--- config.mk ---
export PLATFORM = asap7
export DESIGN_NAME = mul_pipe_unit_flat
export DESIGN_NICKNAME = d
export VERILOG_FILES = /design/src/rtl/mul_pipe_unit_if.sv /design/src/rtl/mul_pipe_unit.sv /design/src/flat_wrapper.sv
export SDC_FILE = /design/constraint.sdc
export NUM_CORES = 2
export LEC_CHECK = 0
export ABC_AREA = 1
export BUFFER_PORTS_ARGS = -buffer_cell BUFx2_ASAP7_75t_R
export CORE_ASPECT_RATIO = 2
export CORE_MARGIN = 1
export CORE_UTILIZATION = 44
export CORNER = WC
export DETAILED_ROUTE_END_ITERATION = 8
export GPL_TIMING_DRIVEN = 1
export MAX_ROUTING_LAYER = M5
export PLACE_DENSITY_LB_ADDON = 0.05
export RECOVER_POWER = 100
export SLEW_MARGIN = 20
export SYNTH_ARGS = -nofsm -noshare
export SYNTH_HDL_FRONTEND = slang
export SYNTH_SLANG_ARGS = --single-unit
--- constraint.sdc ---
# times in ps, capacitances in fF
create_clock -name clk -period 2650 [get_ports clk]
set_clock_uncertainty 15 [all_clocks]
set_input_delay 0 -clock clk [delete_from_list [all_inputs] [get_ports clk]]
set_output_delay 0 -clock clk [all_outputs]
set_load 2 [all_outputs]
--- src/rtl/mul_pipe_unit_if.sv ---
// Request/response bundle for mul_pipe_unit.
// Handshake: a start is accepted in a cycle where start=1, flush=0 and busy=0 (idle); done pulses one
// cycle exactly LATENCY cycles later, and result then holds until the next accepted op completes.
interface mul_pipe_unit_if #(
  parameter int WIDTH = 32
);
  logic                 start;
  logic                 is_signed;
  logic [WIDTH-1:0]     a;
  logic [WIDTH-1:0]     b;
  logic                 flush;
  logic                 busy;
  logic                 done;
  logic [2*WIDTH-1:0]   result;

  modport master (
    output start, is_signed, a, b, flush,
    input  busy, done, result
  );

  modport slave (
    input  start, is_signed, a, b, flush,
    output busy, done, result
  );
endinterface

--- src/rtl/mul_pipe_unit.sv ---
// Fixed-latency signed/unsigned multiplier for the EX stage with start/busy/done handshake and flush.
// Operands are captured at accept; the product is written to result only in the done cycle.
module mul_pipe_unit #(
   parameter int WIDTH   = 32,
   parameter int LATENCY = 4
) (
   input  logic           clk,
   input  logic           rst,
   mul_pipe_unit_if.slave bus,
   output logic [1:0]     dbg_state
);

   localparam int CW = (LATENCY > 1) ? $clog2(LATENCY) : 1;

   localparam logic [1:0] ST_IDLE = 2'd0;
   localparam logic [1:0] ST_RUN  = 2'd1;

   logic [1:0]           state;
   logic [CW-1:0]        cnt;
   logic                 busy_r;
   logic                 done_r;
   logic [2*WIDTH-1:0]   result_r;
   logic [2*WIDTH-1:0]   op_a;
   logic [2*WIDTH-1:0]   op_b;
   logic [2*WIDTH-1:0]   ext_a;
   logic [2*WIDTH-1:0]   ext_b;
   logic [2*WIDTH-1:0]   mul_a;
   logic [2*WIDTH-1:0]   mul_b;
   logic [2*WIDTH-1:0]   product;
   logic                 accept;

   assign accept = bus.start && !bus.flush && (state == ST_IDLE);

   // Extending to 2*WIDTH makes the low half of an unsigned multiply correct for both modes.
   assign ext_a = bus.is_signed ? {{WIDTH{bus.a[WIDTH-1]}}, bus.a} : {{WIDTH{1'b0}}, bus.a};
   assign ext_b = bus.is_signed ? {{WIDTH{bus.b[WIDTH-1]}}, bus.b} : {{WIDTH{1'b0}}, bus.b};

   // Single-cycle latency completes straight from the accepted operands.
   assign mul_a   = (LATENCY == 1) ? ext_a : op_a;
   assign mul_b   = (LATENCY == 1) ? ext_b : op_b;
   assign product = mul_a * mul_b;

   always_ff @(posedge clk) begin
      if (!rst) begin
         state    <= ST_IDLE;
         cnt      <= '0;
         busy_r   <= 1'b0;
         done_r   <= 1'b0;
         result_r <= '0;
         op_a     <= '0;
         op_b     <= '0;
      end else begin
         done_r <= 1'b0;
         case (state)
            ST_IDLE: begin
               if (accept) begin
                  op_a <= ext_a;
                  op_b <= ext_b;
                  if (LATENCY == 1) begin
                     done_r   <= 1'b1;
                     result_r <= product;
                  end else begin
                     state  <= ST_RUN;
                     busy_r <= 1'b1;
                     cnt    <= CW'(1);
                  end
               end
            end
            ST_RUN: begin
               if (bus.flush) begin
                  state  <= ST_IDLE;
                  busy_r <= 1'b0;
                  cnt    <= '0;
               end else if (cnt == CW'(LATENCY - 1)) begin
                  done_r   <= 1'b1;
                  result_r <= product;
                  state    <= ST_IDLE;
                  busy_r   <= 1'b0;
                  cnt      <= '0;
               end else begin
                  cnt <= cnt + CW'(1);
               end
            end
            default: begin
               state  <= ST_IDLE;
               busy_r <= 1'b0;
               cnt    <= '0;
            end
         endcase
      end
   end

   assign bus.busy   = busy_r;
   assign bus.done   = done_r;
   assign bus.result = result_r;
   assign dbg_state  = state;

endmodule

--- src/flat_wrapper.sv ---
// flat-port wrapper written by rule: the top's interface ports become plain ports
module mul_pipe_unit_flat 
#(
   parameter int WIDTH   = 32,
   parameter int LATENCY = 4
)
  (clk, rst, dbg_state, bus_start, bus_is_signed, bus_a, bus_b, bus_flush, bus_busy, bus_done, bus_result);
  mul_pipe_unit_if #(.WIDTH(WIDTH)) bus_i ();
  input  logic clk;
  input  logic rst;
  output logic [1:0] dbg_state;
  input wire logic [$bits(bus_i.start)-1:0] bus_start;
  input wire logic [$bits(bus_i.is_signed)-1:0] bus_is_signed;
  input wire logic [$bits(bus_i.a)-1:0] bus_a;
  input wire logic [$bits(bus_i.b)-1:0] bus_b;
  input wire logic [$bits(bus_i.flush)-1:0] bus_flush;
  output wire logic [$bits(bus_i.busy)-1:0] bus_busy;
  output wire logic [$bits(bus_i.done)-1:0] bus_done;
  output wire logic [$bits(bus_i.result)-1:0] bus_result;
  assign bus_i.start = bus_start;
  assign bus_i.is_signed = bus_is_signed;
  assign bus_i.a = bus_a;
  assign bus_i.b = bus_b;
  assign bus_i.flush = bus_flush;
  assign bus_busy = bus_i.busy;
  assign bus_done = bus_i.done;
  assign bus_result = bus_i.result;
  mul_pipe_unit #(.WIDTH(WIDTH), .LATENCY(LATENCY)) u_core (.clk(clk), .rst(rst), .bus(bus_i), .dbg_state(dbg_state));
endmodule
--- asap7_excerpts/config.mk ---
# Excerpt of asap7/config.mk
# A value set with ?= is a default, which the design's own settings replace.
export DONT_USE_CELLS          = *x1p*_ASAP7* *xp*_ASAP7*
export DONT_USE_CELLS          += SDF* ICG*
export MIN_ROUTING_LAYER       ?= M2
export MIN_CLK_ROUTING_LAYER   ?= M4
export MAX_ROUTING_LAYER       ?= M7
--- asap7_excerpts/tech.lef ---
# Excerpt of asap7/lef/asap7_tech_1x_201209.lef
LAYER M1
  TYPE ROUTING ;
  DIRECTION VERTICAL ;
  PITCH 0.036 ;
  WIDTH 0.018 ;
END M1
LAYER M2
  TYPE ROUTING ;
  DIRECTION HORIZONTAL ;
  WIDTH 0.018 ;
  PITCH 0.045 0.036 ;
END M2
LAYER M3
  TYPE ROUTING ;
  DIRECTION VERTICAL ;
  PITCH 0.036 ;
  WIDTH 0.018 ;
END M3
LAYER M4
  TYPE ROUTING ;
  DIRECTION HORIZONTAL ;
  PITCH 0.048 ;
  WIDTH 0.024 ;
END M4
LAYER M5
  TYPE ROUTING ;
  DIRECTION VERTICAL ;
  PITCH 0.048 ;
  WIDTH 0.024 ;
END M5
LAYER M6
  TYPE ROUTING ;
  DIRECTION HORIZONTAL ;
  PITCH 0.064 ;
  WIDTH 0.032 ;
END M6
LAYER M7
  TYPE ROUTING ;
  DIRECTION VERTICAL ;
  PITCH 0.064 ;
  WIDTH 0.032 ;
  TYPE ROUTING ;
  DIRECTION VERTICAL ;
END M7
# Excerpt of asap7/lef/asap7sc7p5t_28_R_1x_220121a.lef
SITE asap7sc7p5t
  CLASS CORE ;
  SIZE 0.054 BY 0.270 ;
END asap7sc7p5t
--- asap7_excerpts/setRC.tcl ---
# Excerpt of asap7/setRC.tcl
# Resistance in kohm and capacitance in fF, per um of wire. Final timing uses extracted values instead.
set_layer_rc -layer M2 -resistance 4.62311E-02 -capacitance 1.84542E-01
set_layer_rc -layer M3 -resistance 3.63251E-02 -capacitance 1.53955E-01
set_layer_rc -layer M4 -resistance 2.03083E-02 -capacitance 1.89434E-01
set_layer_rc -layer M5 -resistance 1.93005E-02 -capacitance 1.71593E-01
set_layer_rc -layer M6 -resistance 1.18619E-02 -capacitance 1.76146E-01
set_layer_rc -layer M7 -resistance 1.25311E-02 -capacitance 1.47030E-01
set_wire_rc -signal -resistance 3.23151E-02 -capacitance 1.73323E-01
set_wire_rc -clock -resistance 5.13971E-02 -capacitance 1.44549E-01
--- asap7_excerpts/cells.lib ---
/* Excerpt of the cell library that the flow read, with its values unchanged. Cells: for some kinds
   of gate, the type with the most total area after synthesis. It also covers part of the worst
   setup path after synthesis. Delay tables are given for some arcs of that path, cut to the rows
   and columns near its slews and loads. Where several tables fit an arc's edges, the slowest sets
   its delay; tables that set no delay on this path are left out. Further tables are examples, with
   their first few index points only. All files have the units and conditions of the first. Other
   cells, attributes and tables are omitted. */
/* asap7/lib/NLDM/asap7sc7p5t_AO_RVT_SS_nldm_211120.lib.gz */
library (asap7sc7p5t_AO_RVT_SS_nldm_211120) {
  delay_model : table_lookup;
  capacitive_load_unit (1,ff);
  leakage_power_unit : "1pW";
  time_unit : "1ps";
  voltage_unit : "1V";
  input_threshold_pct_fall : 50;
  input_threshold_pct_rise : 50;
  nom_temperature : 100;
  nom_voltage : 0.63;
  output_threshold_pct_fall : 50;
  output_threshold_pct_rise : 50;
  slew_lower_threshold_pct_fall : 10;
  slew_lower_threshold_pct_rise : 10;
  slew_upper_threshold_pct_fall : 90;
  slew_upper_threshold_pct_rise : 90;
  operating_conditions (PVT_0P63V_100C) {
    process : 1;
    temperature : 100;
    voltage : 0.63;
  }
  lu_table_template (delay_template_7x7_x1) {
    variable_1 : input_net_transition;
    variable_2 : total_output_net_capacitance;
  }
  cell (AOI21x1_ASAP7_75t_R) {
    area : 0.11664;
    pin (Y) {
      direction : output;
      function : "(!A1 * !B) + (!A2 * !B)";
      max_capacitance : 23.04;
      timing () {
        related_pin : "A2";
        timing_sense : negative_unate;
        timing_type : combinational;
        cell_fall (delay_template_7x7_x1) {
          index_1 ("10, 20, 40, 80");
          index_2 ("0.72, 1.44");
          values ( \
            "12.1533, 15.3691", \
            "14.7071, 18.0327", \
            "18.6395, 22.541", \
            "24.4208, 29.4276" \
          );
        }
      }
    }
    pin (A1) {
      direction : input;
      capacitance : 1.02945;
      rise_capacitance : 1.02081;
      fall_capacitance : 1.02945;
    }
    pin (A2) {
      direction : input;
      capacitance : 0.885352;
      rise_capacitance : 0.885352;
      fall_capacitance : 0.883103;
    }
    pin (B) {
      direction : input;
      capacitance : 1.06635;
      rise_capacitance : 1.06635;
      fall_capacitance : 1.06424;
    }
  }
}
/* asap7/lib/NLDM/asap7sc7p5t_INVBUF_RVT_SS_nldm_220122.lib.gz */
library (asap7sc7p5t_INVBUF_RVT_SS_nldm_211120) {
  cell (INVx1_ASAP7_75t_R) {
    area : 0.04374;
    leakage_power () {
      value : 707.158;
    }
    pin (Y) {
      direction : output;
      function : "!A";
      max_capacitance : 46.08;
    }
    pin (A) {
      direction : input;
      capacitance : 0.578766;
      rise_capacitance : 0.578766;
      fall_capacitance : 0.578112;
    }
  }
}
/* asap7/lib/NLDM/asap7sc7p5t_OA_RVT_SS_nldm_211120.lib.gz */
library (asap7sc7p5t_OA_RVT_SS_nldm_211120) {
  lu_table_template (delay_template_7x7_x1) {
    variable_1 : input_net_transition;
    variable_2 : total_output_net_capacitance;
  }
  cell (OAI21x1_ASAP7_75t_R) {
    area : 0.11664;
    pin (Y) {
      direction : output;
      function : "(!A1 * !A2) + (!B)";
      max_capacitance : 46.08;
      timing () {
        related_pin : "A1";
        timing_sense : negative_unate;
        timing_type : combinational;
        cell_rise (delay_template_7x7_x1) {
          index_1 ("5, 10, 20");
          index_2 ("0.72, 1.44");
          values ( \
            "15.1121, 19.7883", \
            "16.5229, 21.1769", \
            "19.5484, 24.2141" \
          );
        }
      }
    }
    pin (A1) {
      direction : input;
      capacitance : 1.02824;
      rise_capacitance : 1.02824;
      fall_capacitance : 1.01848;
    }
    pin (A2) {
      direction : input;
      capacitance : 0.874367;
      rise_capacitance : 0.874367;
      fall_capacitance : 0.872499;
    }
    pin (B) {
      direction : input;
      capacitance : 1.16756;
      rise_capacitance : 1.16664;
      fall_capacitance : 1.16756;
    }
  }
}
/* asap7/lib/NLDM/asap7sc7p5t_SIMPLE_RVT_SS_nldm_211120.lib.gz */
library (asap7sc7p5t_SIMPLE_RVT_SS_nldm_211120) {
  lu_table_template (delay_template_7x7_x1) {
    variable_1 : input_net_transition;
    variable_2 : total_output_net_capacitance;
  }
  power_lut_template (power_template_7x7_x1) {
    variable_1 : input_transition_time;
    variable_2 : total_output_net_capacitance;
  }
  cell (AND2x2_ASAP7_75t_R) {
    area : 0.08748;
    pin (Y) {
      direction : output;
      function : "(A * B)";
      max_capacitance : 92.16;
      timing () {
        related_pin : "B";
        timing_sense : positive_unate;
        timing_type : combinational;
        cell_rise (delay_template_7x7_x1) {
          index_1 ("10, 20");
          index_2 ("1.44, 2.88, 5.76");
          values ( \
            "29.6422, 35.3243, 45.3045", \
            "32.8624, 38.5289, 48.544" \
          );
        }
      }
    }
    pin (A) {
      direction : input;
      capacitance : 0.447496;
      rise_capacitance : 0.447496;
      fall_capacitance : 0.437154;
    }
    pin (B) {
      direction : input;
      capacitance : 0.490388;
      rise_capacitance : 0.489888;
      fall_capacitance : 0.490388;
    }
  }
  cell (FAx1_ASAP7_75t_R) {
    area : 0.20412;
    leakage_power () {
      value : 2874.07;
    }
    pin (CON) {
      direction : output;
      function : "(!A * !B) + (!A * !CI) + (!B * !CI)";
      max_capacitance : 46.08;
      internal_power () {
        related_pin : "CI";
        when : "(!A * B)";
        rise_power (power_template_7x7_x1) {
          index_1 ("5, 10, 20");
          index_2 ("0.72, 1.44, 2.88");
          values ( \
            "0.164031, 0.164615, 0.165384", \
            "0.163031, 0.16404, 0.165001", \
            "0.160491, 0.161748, 0.163279" \
          );
        }
      }
    }
    pin (SN) {
      direction : output;
      function : "(A * B * !CI) + (A * !B * CI) + (!A * B * CI) + (!A * !B * !CI)";
      max_capacitance : 46.08;
    }
    pin (A) {
      direction : input;
      capacitance : 1.68142;
      rise_capacitance : 1.68142;
      fall_capacitance : 1.67812;
    }
    pin (B) {
      direction : input;
      capacitance : 1.83977;
      rise_capacitance : 1.83875;
      fall_capacitance : 1.83977;
    }
    pin (CI) {
      direction : input;
      capacitance : 1.3961;
      rise_capacitance : 1.3915;
      fall_capacitance : 1.3961;
    }
  }
  cell (NOR2x1_ASAP7_75t_R) {
    area : 0.08748;
    leakage_power () {
      value : 1352.53;
    }
    pin (Y) {
      direction : output;
      function : "(!A * !B)";
      max_capacitance : 46.08;
      timing () {
        related_pin : "B";
        timing_sense : negative_unate;
        timing_type : combinational;
        cell_rise (delay_template_7x7_x1) {
          index_1 ("5, 10, 20");
          index_2 ("0.72, 1.44");
          values ( \
            "12.1889, 16.9342", \
            "13.4956, 18.2622", \
            "16.5138, 21.2471" \
          );
        }
      }
    }
    pin (A) {
      direction : input;
      capacitance : 0.940205;
      rise_capacitance : 0.913092;
      fall_capacitance : 0.940205;
    }
    pin (B) {
      direction : input;
      capacitance : 0.955654;
      rise_capacitance : 0.955654;
      fall_capacitance : 0.953931;
    }
  }
  cell (XOR2x2_ASAP7_75t_R) {
    area : 0.16038;
    leakage_power () {
      value : 3291.53;
    }
    pin (Y) {
      direction : output;
      function : "(A * !B) + (!A * B)";
      max_capacitance : 92.16;
      timing () {
        related_pin : "A";
        timing_sense : negative_unate;
        timing_type : combinational;
        when : "B";
        cell_rise (delay_template_7x7_x1) {
          index_1 ("5, 10, 20, 40");
          index_2 ("5.76, 11.52, 23.04");
          values ( \
            "63.8942, 82.9844, 120.149", \
            "65.463, 84.6079, 121.832", \
            "68.843, 87.9281, 125.101", \
            "74.9699, 94.0631, 131.24" \
          );
        }
      }
    }
    pin (A) {
      direction : input;
      capacitance : 0.847255;
      rise_capacitance : 0.783507;
      fall_capacitance : 0.847255;
    }
    pin (B) {
      direction : input;
      capacitance : 0.901156;
      rise_capacitance : 0.901156;
      fall_capacitance : 0.893152;
    }
  }
}
### Word-level counts from Yosys, hierarchy flattened

Cells that the tools add are included.

* register bits after elaboration: 198
* bits of input ports: 69
* output and inout port bits: 68
* logic and storage cells: 38

* add/subtract/negate cells: 1
* multiply operators: 1
* equal/unequal tests: 4
* muxes and demuxes: 14
* bitwise gates (word level): 3
* reductions and logical operators: 8

Operators by type and width (count)
* $mux W64: 2
* $mul A64 B64 Y64: 1
* $mux W2: 5
* $pmux W2 S2: 2
* $mux W1: 4
* $reduce_and A2 Y1: 2
* $ne A3 B2 Y1 const B: 1
* $not A1 Y1: 3
* $reduce_and A3 Y1: 1
* $reduce_or A3 Y1: 1
* $add A2 B1 Y2 const B: 1
* $eq A2 B1 Y1 const B: 1
* $eq A2 B2 Y1 const B: 1
* $logic_and A1 B1 Y1: 2
* $logic_not A2 Y1: 1
* $ne A2 B1 Y1 const B: 1
* $pmux W1 S2: 1
* $logic_not A1 Y1: 1

### Longest topological paths before layout

* depth after elaboration: 5
* mapped depth: 39
* mapped depth without buffers: 34

### Least setup slack after synthesis

OpenSTA, ideal clock, no wires.

* path kind: reg-to-reg
* from: register u_core.op_a[62], in the netlist u_core.mul_a[62]
* to: register u_core.result_r[63], in the netlist u_core.bus.result[63]
* library setup time: 30.0 ps
* data arrival time: 1883.6 ps
* required time: 2605.0 ps
* setup slack: 721.4 ps
* stages on the path, launching flop included: 39
* buffers on the path: 5
* period minus slack after synthesis: 1928.6 ps
* cell sequence: DFFHQNx1 BUFx3 BUFx3 BUFx3 BUFx2 NOR2x1 AND2x2 NOR2x1 OA21x2 BUFx2 XOR2x2 XOR2x2 FAx1 INVx1 FAx1 INVx1 FAx1 INVx1 [... 3 more ...] INVx1 FAx1 INVx1 FAx1 INVx1 FAx1 XOR2x2 AO21x1 AO21x1 AO21x1 AND2x2 OR4x1 INVx1 AND2x2 INVx1 OAI21x1 AOI21x1 AOI21x1

* longest elaborated chain between the ends: 1

Ends and longest elaborated chain
* start, declared: line mul_pipe_unit.sv:23 `logic [2*WIDTH-1:0] op_a;`
* start signal, assigned: line mul_pipe_unit.sv:57 `op_a <= ext_a;`
* $mul A64 B64 Y64: line mul_pipe_unit.sv:41 `assign product = mul_a * mul_b;`
* end signal, assigned: line mul_pipe_unit.sv:61 `result_r <= product;`
* end signal, assigned: line mul_pipe_unit.sv:76 `result_r <= product;`
* end, declared: line mul_pipe_unit.sv:22 `logic [2*WIDTH-1:0] result_r;`

No other way between the ends.
A chain may end at the register's enable or synchronous reset.

### Worst setup path in the final report

Ends and elaborated chain as after synthesis.

### Cells and area after synthesis, for the excerpt's cell types

Instances and area
* FAx1: count 1277, total area 260.661 um2
* INVx1: count 2447, total area 107.032 um2
* NOR2x1: count 1164, total area 101.827 um2
* XOR2x2: count 543, total area 87.086 um2
* AND2x2: count 268, total area 23.445 um2
* AOI21x1: count 104, total area 12.131 um2
* OAI21x1: count 62, total area 7.232 um2
* other types (34): count 1342, total area 155.875 um2
* all cells: count 7207, total area 755.288 um2

### Slew, load and delay along the worst setup path after synthesis

OpenSTA, ideal clock, no wires.

* path kind: reg-to-reg
* clock arrival at the launching flip-flop: 0.0 ps

Arc by arc
* DFFHQNx1: timing arc CLK->QN, edges rise->rise, slew at the input 0.0 ps, load 0.59 fF, arc delay 65.7 ps
* BUFx3: timing arc A->Y, edges rise->rise, slew at the input 26.0 ps, load 5.38 fF, arc delay 38.7 ps
* BUFx3: timing arc A->Y, edges rise->rise, slew at the input 31.8 ps, load 8.38 fF, arc delay 47.3 ps
* BUFx3: timing arc A->Y, edges rise->rise, slew at the input 45.8 ps, load 9.06 fF, arc delay 53.0 ps
* BUFx2: timing arc A->Y, edges rise->rise, slew at the input 49.2 ps, load 9.34 fF, arc delay 65.7 ps
* NOR2x1: timing arc B->Y, edges rise->fall, slew at the input 71.7 ps, load 3.19 fF, arc delay 45.6 ps
* AND2x2: timing arc A->Y, edges fall->fall, slew at the input 48.2 ps, load 1.48 fF, arc delay 44.9 ps
* NOR2x1: timing arc B->Y, edges fall->rise, slew at the input 16.5 ps, load 0.53 fF, arc delay 14.2 ps
* OA21x2: timing arc B->Y, edges rise->rise, slew at the input 21.9 ps, load 0.51 fF, arc delay 32.0 ps
* BUFx2: timing arc A->Y, edges rise->rise, slew at the input 14.9 ps, load 7.35 fF, arc delay 48.1 ps
* XOR2x2: timing arc A->Y, edges rise->fall, slew at the input 57.4 ps, load 0.85 fF, arc delay 50.2 ps
* XOR2x2: timing arc A->Y, edges fall->rise, slew at the input 16.1 ps, load 8.59 fF, arc delay 76.9 ps
* [... 17 more ...]
* XOR2x2: timing arc B->Y, edges fall->fall, slew at the input 183.7 ps, load 2.91 fF, arc delay 78.7 ps
* AO21x1: timing arc A1->Y, edges fall->fall, slew at the input 31.1 ps, load 1.04 fF, arc delay 39.3 ps
* AO21x1: timing arc A1->Y, edges fall->fall, slew at the input 19.2 ps, load 1.30 fF, arc delay 37.5 ps
* AO21x1: timing arc B->Y, edges fall->fall, slew at the input 20.9 ps, load 1.55 fF, arc delay 40.4 ps
* AND2x2: timing arc B->Y, edges fall->fall, slew at the input 23.2 ps, load 0.55 fF, arc delay 32.0 ps
* OR4x1: timing arc A->Y, edges fall->fall, slew at the input 11.3 ps, load 1.11 fF, arc delay 54.3 ps
* INVx1: timing arc A->Y, edges fall->rise, slew at the input 26.5 ps, load 0.49 fF, arc delay 15.1 ps
* AND2x2: timing arc B->Y, edges rise->rise, slew at the input 16.2 ps, load 1.75 fF, arc delay 32.9 ps
* INVx1: timing arc A->Y, edges rise->fall, slew at the input 21.0 ps, load 1.02 fF, arc delay 15.2 ps
* OAI21x1: timing arc A1->Y, edges fall->rise, slew at the input 15.6 ps, load 0.89 fF, arc delay 19.3 ps
* AOI21x1: timing arc A2->Y, edges rise->fall, slew at the input 26.6 ps, load 0.88 fF, arc delay 16.8 ps
* AOI21x1: timing arc A2->Y, edges fall->rise, slew at the input 27.6 ps, load 0.52 fF, arc delay 18.9 ps

* data arrival time: 1883.6 ps
* required time: 2605.0 ps
* setup slack: 721.4 ps

==> flow_summary.toml <==
[logic_synthesis]
ys_types = 41
synthCells = 7207
netlist_top_cells_area = "FAx1, INVx1, NOR2x1"
netlist_area_sq_um = 755
synth_fp_nets = 8553
yosysSeqAreaShare_pct = 5.17
ys_ff_latch = 134
yosysWarnings = 1
syn_avg_cell_area_sq_um = 0.105
async_flop_share_pct = 0
synth_top_flop_cell = "DFFHQNx1"
synth_top_area_share_pct = 34.5
yosys.area.top_type = "FAx1"

[pwr]
seq_power_share_pct = 11.3
internal-power_mw = 0.271
leakagePower_nw = 10100
p_comb_share_pct = 71.5
clockPowerShare_pct = 17.2
ir_drop_mv = 0.463
switching_share_pct = 47.7
powerDensity_nw_per_um2 = 673
p_switching_mw = 0.256
power_mw = 0.537

[floorplan]
rows = 216
die_h_um = 60.6
ios = 137
coreArea_sq_um = 1710
die_w_um = 31.3
start_util_pct = 44.2
die_area_sq_um = 1900

[worst_setup_path]
cp_common_cell = "INVx1"
slowest_delay_ps = 195
startpoint_type = "register"
path_delay_family = "adder cells"
startpoint = "u_core.mul_a[62]$_SDFFE_PN0P_"
cpMaxStageDelayCell = "DFFHQNx1"
setup.worst_path.end_class = "register"
path_buf_inv = 11
reg2reg_from = "u_core.mul_a[62]$_SDFFE_PN0P_"
criticalPathCategory = "register to register"
rrSetupSlack_ps = 487
worstPathRequired_ps = 2719
arrival_ps = 2231
critPathMaxFanout = 17

[timing]
maxSlewViolCount = 114
setup_tns_ps = 0
slew_headroom_pct = -59.2
min_period_over_period_pct = 81.6
period_needed_ps = 2163
hold_viol = 0
tightest_slew_ps = 509
setup_viol = 0
fmax_mhz = 462
rsz0062_at_grt = "no"

[hold_path]
holdCritStartpoint = "bus_b[6]"
holdCritPathClass = "input port to register"

[final_layout]
syn2layout_area_growth_pct = 5.56
n_antenna_cell = 0
finalCoreUtilization_pct = 46.7
nets = 8772
layout-drive-gt1-share_pct = 23.8

[clocking]
path_clk_slew_ps = 14
clkLatencyLatePin_ps = 114
cts_buffers = 25
post-cts-setup-buffers = 0
clkSinkCount = 134
h-tree-depth = 4
root_buffer = "BUFx16f"
cts_resized = 0
cts_tree = "done"
clk_path_buf_depth = 3

[routing]
ant_nets = 0
drt_iter0_drc = 818
first_pass_iters = 5
wire_per_inst_um = 3.21
drt-total-wl_mm = 25.6
drc_errors = 0
num_vias = 54300
routed_via_density = 6.82

[placed_design]
gp_congestion = 0.731
dp_hpwl_mm = 22.1
port-buffer-count = 135

[grt]
grt_pass1_vias = 53800
grt.overflow.total = 0
grt_max_degree = 52
grt_first_pass_wirelength_mm = 36.0
grt_usage_pct = 21.5

[status]
status = "finished with violations"
violations = "max-slew violations"

[job]
maxCapViolCount = 0
==> cells by family after synthesis <==
kind of cell               share of synthesized area, %
AOI/OAI and AO/OA                                  9.09
xor gates and xnor gates                           13.4
adders and majority gates                          35.4
buffers and inverters                              17.5
DFF                                                5.17
other                                           0.00579
and+or+nand+nor                                    19.5
==> tightest hold or removal path, cell delays in order <==
cell	delay, ps
BUFx2	19
BUFx2	23
BUFx2	23
BUFx2	22
OA21x2	28
BUFx2	23
==> placed cells by master, fill, tap and decap left out, types with 8 or more instances in the layout <==
cell	n
XNOR2x2	79
DFFHQNx2	65
XOR2x2	543
BUFx5	10
FAx1	1277
MAJx2	49
AND2x2	268
OAI21x1	62
OR3x1	8
AOI21x1	104
OA21x2	184
OR2x2	8
NAND3x1	13
INVx1	2445
AO22x1	17
NOR2x1	1165
AO21x1	256
NAND2x1	152
BUFx16f	17
DFFHQNx1	69
BUFx24	8
BUFx2	488
AND3x1	34
XNOR2x1	8
AO32x1	37
BUFx3	24
==> routing by layer <==
layer  share of wire (%)  track usage [%]  wire length, um  vias to the layer above
M1                     -                -                -                    17600
M2                    25             26.6             6400                    33600
M3                    63             43.7            16200                     2735
M4                   5.0             1.07             1280                      414
M5                   6.7             6.68             1710                        0
M6                     0                -                0                        0
M7                     0                -                0                        -
==> power by group through the flow <==
stage	combinational (mW)	clock [mW]	sequential [mW]
after global routing	0.403	0.0954	0.0607
after global placement	0.380	0	0.0620
after floorplan	0.332	0	0.0526
final	0.383	0.0925	0.0607
after CTS	0.387	0.0931	0.0608
after detailed placement	0.380	0	0.0619
==> timing repair <==
action                     CTS  global route
setup endpoints to repair    0             0
hold endpoints to repair   105             0
hold buffers               286             0
==> worst paths after layout <==
check | end | depth (start not counted)
max | u_core.bus.result[63]$_SDFFE_PN0P_ | 34
min | u_core.mul_b[6]$_SDFFE_PN0P_ | 6
max reg2reg | u_core.bus.result[63]$_SDFFE_PN0P_ | 34
min reg2reg | u_core.bus.result[7]$_SDFFE_PN0P_ | 1
==> final cells by class <==
| class | count | area, sq um |
|---|---|---|
| Fill cell | 10200 | 910 |
| Multi-Input combinational cell | 4288 | 584 |
| Inverter | 2449 | 107 |
| Sequential cell | 134 | 40.0 |
| Timing Repair Buffer | 527 | 39.8 |
| Tap cell | 541 | 15.8 |
| Clock buffer | 33 | 10.1 |
| Tie cell | 1 | 0.0437 |
==> through the flow <==
step                cell area [sq um]  std cells  hold slack [ps]  worst slack (ps)
finish                            797       7973             16.9               487
global route                      797       7973             11.5               402
CTS                               797       7969            0.735               545
detailed placement                766       7650             28.3               544
global placement                  766       7646             28.1               545
floorplan                         755       7207             2.14               721
==> registers in the layout, indices dropped and copies added, names as in the netlist <==
name and cells:
u_core.bus.result 64, u_core.mul_b 33, u_core.cnt 2, u_core.bus.busy 1, u_core.bus.done 1, u_core.mul_a 33
==> synth_stat cells, types with 6 or more instances <==
master / instances
XNOR2x1: 8
NAND3x1: 13
OR2x2: 8
AO22x1: 17
OAI21x1: 62
OA21x2: 184
DFFHQNx1: 134
AND2x2: 268
BUFx2: 323
NAND2x1: 152
AOI21x1: 104
MAJx2: 49
AO32x1: 37
NOR2x1: 1164
OR3x1: 8
BUFx3: 10
XOR2x2: 543
AO21x1: 255
XNOR2x2: 79
FAx1: 1277
NOR2x2: 6
AND3x1: 34
INVx1: 2447
(Power assumes the default switching activity.)
